## src/rtl/led_blink_sched.sv

```systemverilog
// Purpose: two-requester LED blink scheduler driving one shared LED, round-robin on ties.
// Latency: grant and done pulses appear the clock after the IDLE decision; the LED follows the state one clock later.
// Backpressure: requests are held by the requester until gnt pulses; requests seen outside IDLE are ignored.
//
// Ports:
//   clk      - single clock, all state updates on the rising edge
//   reset    - asynchronous active-high reset
//   req      - per-requester blink request, held high until granted
//   blinks0  - blink count of requester 0, captured when requester 0 is granted
//   blinks1  - blink count of requester 1, captured when requester 1 is granted
//   gnt      - one-hot, one-cycle pulse acknowledging acceptance of a request
//   done     - one-hot, one-cycle pulse when the owner's sequence completes
//   busy     - high while a blink sequence is in progress
//   led_out  - shared LED drive, high only during ON phases
module led_blink_sched #(
    parameter int PRESCALE_W = 5
) (
    input  logic       clk,
    input  logic       reset,
    input  logic [1:0] req,
    input  logic [3:0] blinks0,
    input  logic [3:0] blinks1,
    output logic [1:0] gnt,
    output logic [1:0] done,
    output logic       busy,
    output logic       led_out
);

    typedef enum logic [1:0] {
        IDLE = 2'd0,
        ON   = 2'd1,
        OFF  = 2'd2,
        GAP  = 2'd3
    } state_t;

    state_t                state;
    logic [PRESCALE_W-1:0] phase;
    logic [3:0]            remaining;
    logic                  owner;
    logic                  last_owner;
    // Set when GAP finishes; the done pulse for owner is issued in the
    // first IDLE cycle that follows.
    logic                  done_pend;

    logic                  phase_end;
    logic                  rr_last;
    logic                  sel;
    logic                  sel_vld;
    logic [3:0]            sel_blinks;
    logic                  take;

    function automatic logic [1:0] onehot(input logic idx);
        return idx ? 2'b10 : 2'b01;
    endfunction

    assign phase_end = (phase == {PRESCALE_W{1'b1}});

    // While a completion is pending, last_owner has not been written yet,
    // so arbitrate against the owner that is finishing right now.
    assign rr_last = done_pend ? owner : last_owner;

    always_comb begin
        sel     = 1'b0;
        sel_vld = 1'b0;
        case (req)
            2'b01: begin
                sel     = 1'b0;
                sel_vld = 1'b1;
            end
            2'b10: begin
                sel     = 1'b1;
                sel_vld = 1'b1;
            end
            2'b11: begin
                sel     = ~rr_last;
                sel_vld = 1'b1;
            end
            default: begin
                sel     = 1'b0;
                sel_vld = 1'b0;
            end
        endcase
    end

    assign sel_blinks = sel ? blinks1 : blinks0;

    // A zero-count grant completes immediately. If it landed in the same
    // cycle as a pending completion it would need a second done pulse, so
    // it is held off for one cycle to keep done one-hot.
    assign take = (state == IDLE) && sel_vld && !(done_pend && (sel_blinks == 4'd0));

    always_ff @(posedge clk or posedge reset) begin
        if (reset) begin
            state      <= IDLE;
            phase      <= '0;
            remaining  <= 4'd0;
            owner      <= 1'b0;
            last_owner <= 1'b1;
            done_pend  <= 1'b0;
            gnt        <= 2'b00;
            done       <= 2'b00;
            busy       <= 1'b0;
            led_out    <= 1'b0;
        end else begin
            gnt     <= 2'b00;
            done    <= 2'b00;
            busy    <= (state != IDLE);
            led_out <= (state == ON);

            case (state)
                IDLE: begin
                    phase <= '0;
                    if (done_pend) begin
                        done       <= onehot(owner);
                        last_owner <= owner;
                        done_pend  <= 1'b0;
                    end
                    if (take) begin
                        gnt       <= onehot(sel);
                        owner     <= sel;
                        remaining <= sel_blinks;
                        if (sel_blinks != 4'd0) begin
                            state <= ON;
                        end else begin
                            done       <= onehot(sel);
                            last_owner <= sel;
                        end
                    end
                end

                ON: begin
                    if (phase_end) begin
                        phase     <= '0;
                        remaining <= remaining - 4'd1;
                        state     <= OFF;
                    end else begin
                        phase <= phase + PRESCALE_W'(1);
                    end
                end

                OFF: begin
                    if (phase_end) begin
                        phase <= '0;
                        state <= (remaining != 4'd0) ? ON : GAP;
                    end else begin
                        phase <= phase + PRESCALE_W'(1);
                    end
                end

                GAP: begin
                    if (phase_end) begin
                        phase     <= '0;
                        state     <= IDLE;
                        done_pend <= 1'b1;
                    end else begin
                        phase <= phase + PRESCALE_W'(1);
                    end
                end

                default: begin
                    phase <= '0;
                    state <= IDLE;
                end
            endcase
        end
    end

endmodule

```

## config.mk

```make
export PLATFORM = asap7
export DESIGN_NAME = led_blink_sched
export DESIGN_NICKNAME = d
export VERILOG_FILES = /design/src/rtl/led_blink_sched.sv
export SDC_FILE = /design/constraint.sdc
export NUM_CORES = 1
export LEC_CHECK = 0
export ABC_CLOCK_PERIOD_IN_PS = 310
export BUFFER_PORTS_ARGS = -buffer_cell BUFx3_ASAP7_75t_R
export CAP_MARGIN = 20
export CORE_ASPECT_RATIO = 0.9
export CORE_UTILIZATION = 45
export CORNER = TC
export DETAILED_ROUTE_END_ITERATION = 10
export PLACE_DENSITY = 0.65
export RECOVER_POWER = 50
export REMOVE_ABC_BUFFERS = 1
export SYNTH_ARGS = -nofsm -noshare
export SYNTH_HDL_FRONTEND = slang
export SYNTH_SLANG_ARGS = --single-unit
```

## constraint.sdc

```tcl
# times in ps, capacitances in fF
create_clock -name clk -period 310 [get_ports clk]
set_input_delay 31 -clock clk [delete_from_list [all_inputs] [get_ports clk]]
set_output_delay 31 -clock clk [all_outputs]
set_load 1 [all_outputs]
```

==> results.txt, run 1 <==
The run finished with clean final reports. The pre-CTS setup slack is 20.9 ps, and the clock period minus worst slack is 288 ps. In this run the tool buffered the top-level ports with 17 buffer cells. The synthesized-area fraction occupied by adder cells is 0. The maximum frequency from static timing analysis was 3470 MHz.

Setup repair after global routing left no endpoint under its margin. The run gives 15 as the starting DRC count in detailed routing. The effective utilization at floorplan came out at 0.469. STA classifies the critical path startpoint as a register.

The repair_antennas step left the layout with diodes totalling 0. Critical-path cell with the highest stage delay: DFFASRHQNx1_ASAP7_75t_R. The logs give 46 ps for the insertion delay of the later-clocked pin in the worst-skew pair and 1 for the count of synthesis-stage warnings from yosys. The number of endpoints with negative hold slack in the final report was 0; the number of post-CTS setup repair buffers was 0.

The share of the core filled with cells was 0.561; the sum of negative setup slack was 0 ps. The post-detailed-placement half-perimeter wirelength was 228 um. For the pin with the worst max-slew slack, the measured transition is 171 ps. The top-area cell type share of the netlist area was 0.440; the maximum clock insertion buffer count was 2. The count of distinct cell types in the synthesized netlist is 31. Sorting the synthesized cells by area gives the leading types as DFFASRHQNx1_ASAP7_75t_R 44%, OAI21x1_ASAP7_75t_R 5.4%, NAND2x1_ASAP7_75t_R 4.6%. Die boundary width: 8.52 um.

Summed over all nets, wire length on M4 after detailed routing comes to 24 um. The global placer's final weighted congestion was 0.498; the average cell area after synthesis was 0.143 um^2. Once layout is complete, the cells apart from fillers number 199. Worst-case register-to-register setup slack: 22 ps. Once the clock tree was built, the resizer swapped 0 gates to a different size. The proportion of synthesized chip area in sequential cells is 0.440. The initialized floorplan defines 21 standard-cell rows. Dividing the detail-routed wire length by the instance count gives 1.40 um. The tools report the H-tree level count as 1. For this run, design rule violations remaining after detail routing come to 0. The final layout contains 170 nets. For this design, the sink count on the clock tree is 20. Once placement finished, the instance area stood at 20.3 um^2.

The logs give 0.0582 for the overall fraction of global-route tracks in use and 19.0 ps for the hold slack. After detailed routing, the total wire length is 278 um. After filler insertion, the fill cell instance count of the layout stands at 212. Summed over all nets, wire length on M3 after detailed routing comes to 130 um.

The die is 7.87 um tall. Compound-gate portion of the synthesized area: 0.227. For this design the static power due to leakage is 16.0 nW. After layout, the worst setup slack is 21.6 ps. The layout cell share with drive strength beyond 1 came out at 0.299. Count of buffering cells on the critical path with inverters included: 0.

In the layout the commonest cells are 20 x DFFASRHQNx1_ASAP7_75t_R, 20 x TIEHIx1_ASAP7_75t_R, 16 x BUFx3_ASAP7_75t_R. The number of setup violations in the final report is 0, and the area growth from synthesis to layout is 19.7%. Number of instances in the placed design: 195. Summed over all layers, the global routing overflow is 0. The total clock buffers created by CTS is 3. In this run the cell area of the synthesized design comes to 17.2 um^2. The power per standard cell area came out at 5090 mW/mm^2. Once detail routing completed, the nets flagged for antenna violations numbered 0. The I/O pin total was 18; the max-capacitance violation count was 0. Max-slew violation count: 0. The tools report the clock root buffer as BUFx2_ASAP7_75t_R. Worst min-delay path class: in2reg. The worst slew slack as a fraction of its limit was 0.464. The run gives 120 as the synthesized instance count.

Dividing the detail-routed via count by the number of cells gives 5.76. The tools report the wire length of the first global-routing pass as 485 um. The M2 layer wirelength in the final routing was 116 um; the worst endpoint required time was 340 ps.

The number of hold buffers added after CTS was 0. The critical path is of the reg2reg type. Maximum cell stage delay along the critical path: 74 ps. The clock-pin transition on the worst setup and hold timing paths is 33 ps, and the maximum VDD drop is 0.00187 V. The synthesized design contains 20 register bits. After synthesis, the largest family of logic cells by area is compound AO/OA/AOI/OAI gates. The maximum fanout along the worst path was 8.

The number of global-route vias before repair came out at 1089. The worst setup path is captured at a register. Cell class contributing the biggest share of worst-path delay: simple AND/OR/NAND/NOR gates.

Data on the critical path arrives at its endpoint at 318 ps. Top layer reached by signal wires: M5. Walking the worst path, the cells encountered are OR5x1 -> NOR3x1 -> OR2x2 -> OA31x2 -> OAI21x1 -> AOI22x1. Across all layers, the routed design uses 1146 vias. The finished cells cover 20.6 um^2.

The fraction of the cycle the final worst path needs came out at 0.930. The full die area is 67.0 um^2, and the post-layout total power is 0.105 mW. The first detailed-routing pass ran for 3 iterations.

The core region is 36.7 um^2. Leading area contributor after synthesis: DFFASRHQNx1_ASAP7_75t_R. Area share of and/or/nand/nor cells after synthesis: 0.223. The share of the synthesized netlist area taken by xor and xnor gates was 0.0195; the maximum clock skew at final layout was 4.08 ps.

The run gives 21 as the maximum number of pins on one net before global-route repair. TritonCTS built the clock tree.
power by group:
part	leakage, nW	total (mW)	internal [mW]	switching [mW]
Sequential	3.23	0.0482	0.0482	0
Clock	0.443	0.0435	0.0208	0.0227
Combinational	12.3	0.0131	0.00531	0.00776
path summary, 6_finish.rpt:
kind | start | to | cells after the start
max in group asynchronous | reset | last_owner | 2
min | blinks0[2] | remaining[2] | 4
min reg2reg | remaining[3] | remaining[3] | 1
max | phase[2] | remaining[1] | 6
max reg2reg | phase[2] | remaining[1] | 6
min in group asynchronous | reset | done[1] | 2
Yosys cell counts:
cell type,number
XOR2x2_ASAP7_75t_R,1
DFFASRHQNx1_ASAP7_75t_R,20
OA211x2_ASAP7_75t_R,3
OR2x2_ASAP7_75t_R,5
AO22x1_ASAP7_75t_R,1
AO21x1_ASAP7_75t_R,8
INVx2_ASAP7_75t_R,2
NOR3x1_ASAP7_75t_R,2
AOI22x1_ASAP7_75t_R,3
AOI21x1_ASAP7_75t_R,4
INVx1_ASAP7_75t_R,15
AO32x1_ASAP7_75t_R,1
OA21x2_ASAP7_75t_R,4
OAI21x1_ASAP7_75t_R,8
OR3x1_ASAP7_75t_R,5
NOR2x2_ASAP7_75t_R,1
BUFx3_ASAP7_75t_R,1
OR4x1_ASAP7_75t_R,2
BUFx6f_ASAP7_75t_R,4
NAND2x2_ASAP7_75t_R,1
NOR2x1_ASAP7_75t_R,3
OA31x2_ASAP7_75t_R,1
NAND2x1_ASAP7_75t_R,9
BUFx2_ASAP7_75t_R,1
AO22x2_ASAP7_75t_R,1
TIEHIx1_ASAP7_75t_R,1
OR5x1_ASAP7_75t_R,1
AND3x1_ASAP7_75t_R,6
XNOR2x1_ASAP7_75t_R,1
AND2x2_ASAP7_75t_R,4
AND4x1_ASAP7_75t_R,1
cell families (layout without fill, tap and decap cells):
group / count (synthesis) / in the layout
AO/OA/AOI/OAI: 34 / 34
AND/OR/NAND/NOR: 40 / 40
buffers and inverters: 23 / 41
other: 1 / 20
XOR/XNOR: 2 / 2
flip-flops: 20 / 20
registers in the layout (all words and copies together) (netlist names):
signal and cells:
phase 5, done 2, state 2, gnt 2
done_pend 1, last_owner 1, remaining 4, owner 1
led_out 1, busy 1
layout make-up:
class	instances	area, um^2	share of cell area
clock buffer	4	0.394	0.0191
inverter	17	0.773	0.0375
multi-input combinational	76	8.08	0.392
sequential	20	7.58	0.368
tap	42	1.22	0.0594
tie	20	0.875	0.0424
timing repair buffer	20	1.69	0.0820
layer usage:
metal | vias up | track usage
M7 | - | 0
M6 | 0 | 0
M5 | 0 | 0.0215
M4 | 8 | 0.0161
M3 | 57 | 0.109
M2 | 625 | 0.141
M1 | 456 | -
worst min-delay path, delay by kind of cell:
family | cells | cell delay [ps]
buffers and inverters | 1 | 15
AOI/OAI and AO/OA | 3 | 38
Note: power is estimated with default switching activity, not from simulation.
==> run 2, diff against run 1 <==
--- a/config.mk
+++ b/config.mk
@@ -8,7 +8,7 @@
 export ABC_CLOCK_PERIOD_IN_PS = 310
 export BUFFER_PORTS_ARGS = -buffer_cell BUFx3_ASAP7_75t_R
 export CAP_MARGIN = 20
-export CORE_ASPECT_RATIO = 0.9
+export CORE_ASPECT_RATIO = 1.5
 export CORE_UTILIZATION = 45
 export CORNER = TC
 export DETAILED_ROUTE_END_ITERATION = 10
==> run 2 against run 1 <==
Net effect:
- global-route usage shrank 0.14 points
- fmax fell by 1.8%
- design area grew 1.3%
- first-iteration DRC count decreased by 40%
- register-to-register slack lost 5 ps
- power shrank 7.2%
- largest power group unchanged
- sequential power is essentially flat
- combinational power hardly changed
- sequential cell count unchanged
==> results.txt, run 2 (synthesis gave the netlist of run 1 again) <==
For the pre-CTS setup slack, the log shows 18.3 ps (was 20.9 ps). The core footprint is 36.6 um^2 (was 36.7 um^2). The cell class contributing the biggest share of worst-path delay is simple AND/OR/NAND/NOR gates (unchanged).

The tools report the total grt overflow as 0 (unchanged). Category of the worst setup path capture point: a register (unchanged). For the worst slew slack as a fraction of its limit, the log shows 0.468 (was 0.464). The die boundary width works out to 7.05 um (was 8.52 um).

The power per standard cell area was 4660 mW/mm^2 (was 5090 mW/mm^2). The overall fraction of global-route tracks in use is 0.0568 (was 0.0582), and the post-cts resize count is 0 (unchanged). The effective utilization at floorplan was 0.470 (was 0.469).

The clock-pin transition on the worst setup and hold timing paths is 37 ps (was 33 ps). TritonCTS built the clock tree. The layout cell share with drive strength beyond 1 was 0.293 (was 0.299). The run gives 0.0973 mW (was 0.105 mW) as the post-layout total power. The flow ran to the end, and the final reports show no timing, DRC or antenna violations. The arrival time at the worst endpoint came out at 326 ps (was 318 ps). For the starting DRC count in detailed routing, the log shows 9 (was 15). The clock root buffer was BUFx2_ASAP7_75t_R (unchanged). The routed wire length per instance came out at 1.30 um (was 1.40 um). The hold buffer count at CTS is 0 (unchanged). The maximum clock skew at final layout came out at 5.01 ps (was 4.08 ps). The logs give 2 (unchanged) for the maximum clock insertion buffer count and 151 um (was 130 um) for the M3 layer wire length in the routed design. The tools report the sum of negative setup slack as 0 ps (unchanged). The critical-path cell with the highest stage delay was DFFASRHQNx1_ASAP7_75t_R (unchanged).

The maximum fanout along the worst path works out to 8 (unchanged). The maximum cell stage delay along the critical path came out at 82 ps (was 74 ps). The M2 layer wirelength in the final routing was 102 um (was 116 um); the wire length of the first global-routing pass was 494 um (was 485 um). The number of standard cells in the layout, taps in and fillers out came out at 211 (was 199). The residual DRC count came out at 0 (unchanged). The count of buffering cells on the critical path with inverters included was 0 (unchanged); the post-detailed-placement half-perimeter wirelength was 230 um (was 228 um).

The kind of start point of the critical path was a register (unchanged). The logs give 3410 MHz (was 3470 MHz) for the maximum frequency from static timing analysis and 275 um (was 278 um) for the total wirelength of the detailed-routed design. The fraction of the cycle the final worst path needs came out at 0.947 (was 0.930). The area growth from synthesis to layout is 21.3% (was 19.7%), and the full die area is 67.5 um^2 (was 67.0 um^2). The transition at the pin with the smallest max-transition slack came out at 170 ps (was 171 ps). The run gives 20 (unchanged) as the sink count of the clock tree. The final worst slack was 16.5 ps (was 21.6 ps).

Worst min-delay path class: in2reg (unchanged). Maximum VDD drop: 0.00217 V (was 0.00187 V). The tools report the H-tree level count as 1 (unchanged). The type of the worst setup path was reg2reg (unchanged).

The run gives 3 (unchanged) as the total clock buffers created by CTS. The number of post-CTS setup repair buffers was 0 (unchanged). Largest registers: phase x5, remaining x4 (unchanged). For the number of endpoints with negative hold slack in the final report, the log shows 0 (unchanged). Average vias per placed instance: 5.33 (was 5.76).

For the vias after detailed routing, the log shows 1125 (was 1146). The tools report the maximum number of pins on one net before global-route repair as 21 (unchanged). The number of flip-flops in the largest register was 5 (unchanged); the worst endpoint required time was 342 ps (was 340 ps).

The I/O pin total is 18 (unchanged). Setup repair after global routing left no endpoint under its margin. The summed area of non-filler cells in the final layout came out at 20.9 um^2 (was 20.6 um^2). The logs give 0.524 (was 0.498) for the global placer's final weighted congestion and 27 (was 21) for the count of standard-cell rows. The logs give 0 (unchanged) for the number of setup violations in the final report and 20.6 um^2 (was 20.3 um^2) for the post-placement cell area.

The total length of routed M4 wires is 13 um (was 24 um). Highest-count cells in the layout ignoring fill and taps: 20 x DFFASRHQNx1_ASAP7_75t_R, 20 x TIEHIx1_ASAP7_75t_R, 18 x BUFx3_ASAP7_75t_R (was 20 x DFFASRHQNx1_ASAP7_75t_R, 20 x TIEHIx1_ASAP7_75t_R, 16 x BUFx3_ASAP7_75t_R). The top layer reached by signal wires was M5 (unchanged). Most flop-heavy register: phase (unchanged).

The number of global-route vias before repair was 1151 (was 1089); the max-capacitance violation count was 0 (unchanged). The floorplan die height came out at 9.58 um (was 7.87 um). Number of instances in the placed design: 207 (was 195). The max-slew violation count was 0 (unchanged). The final layout net count is 170 (unchanged), and the residual antenna-violating net count after detailed routing is 0 (unchanged).

The first-pass detailed-route iteration total is 2 (was 3). The tools report the insertion delay of the later-clocked pin in the worst-skew pair as 48 ps (was 46 ps). Crit-path cells: OR5x1 -> NOR3x1 -> OR2x2 -> OA31x2 -> OAI21x1 -> AOI22x1 (unchanged). Antenna diode count: 0 (unchanged). The run gives 15.9 nW (was 16.0 nW) as the leakage component of the power. The clock period minus worst slack was 294 ps (was 288 ps); the number of port buffers was 17 (unchanged).
[run 2: layer usage]
metal	track usage	vias up
M1	-	454
M6	0	0
M3	0.122	38
M5	0.0226	0
M4	0.0149	11
M7	0	-
M2	0.116	622
[run 2: final timing paths]
| check | from | endpoint | slack, ps | cells after the start |
|---|---|---|---|---|
| setup reg to reg | phase[0] | remaining[3] | 16 | 6 |
| min in group asynchronous | reset | gnt[1] | 19 | 2 |
| hold / removal | blinks0[2] | remaining[2] | 16 | 4 |
| setup / recovery | phase[0] | remaining[3] | 16 | 6 |
| hold reg to reg | remaining[3] | remaining[3] | 62 | 1 |
| max in group asynchronous | reset | last_owner | 219 | 2 |
[run 2: worst reg2reg max path, delay by kind of cell, from the launching register on]
kind             cells  stage delay, ps
AO/OA/AOI/OAI        3              88
flip-flops           1              82
AND/OR/NAND/NOR      3             108
[run 2: layout make-up]
class                   instances  area, um^2
flip-flops and latches         20        7.58
well taps                      54        1.57
repair buffers                 20        1.72
tie cells                      20       0.875
multi-input cells              76        8.08
inverters                      17       0.758
clock inverters                 1      0.0729
clock buffers                   3       0.219
fillers                       235        15.7
[run 2: where the power goes]
group / leakage [nW] / switching, mW / total, mW / internal, mW
registers: 3.23 / 0 / 0.0482 / 0.0482
logic: 12.4 / 0.00780 / 0.0131 / 0.00531
clock network: 0.281 / 0.0246 / 0.0360 / 0.0114
total: 15.9 / 0.0324 / 0.0973 / 0.0649
[run 2: stage by stage]
stage	hold WS, ps	util
after floorplan	50.3	-
after global placement	61.2	0.564
after detailed placement	63.9	0.564
after CTS	15.6	0.571
after global routing	15.9	0.570
final	15.7	0.570
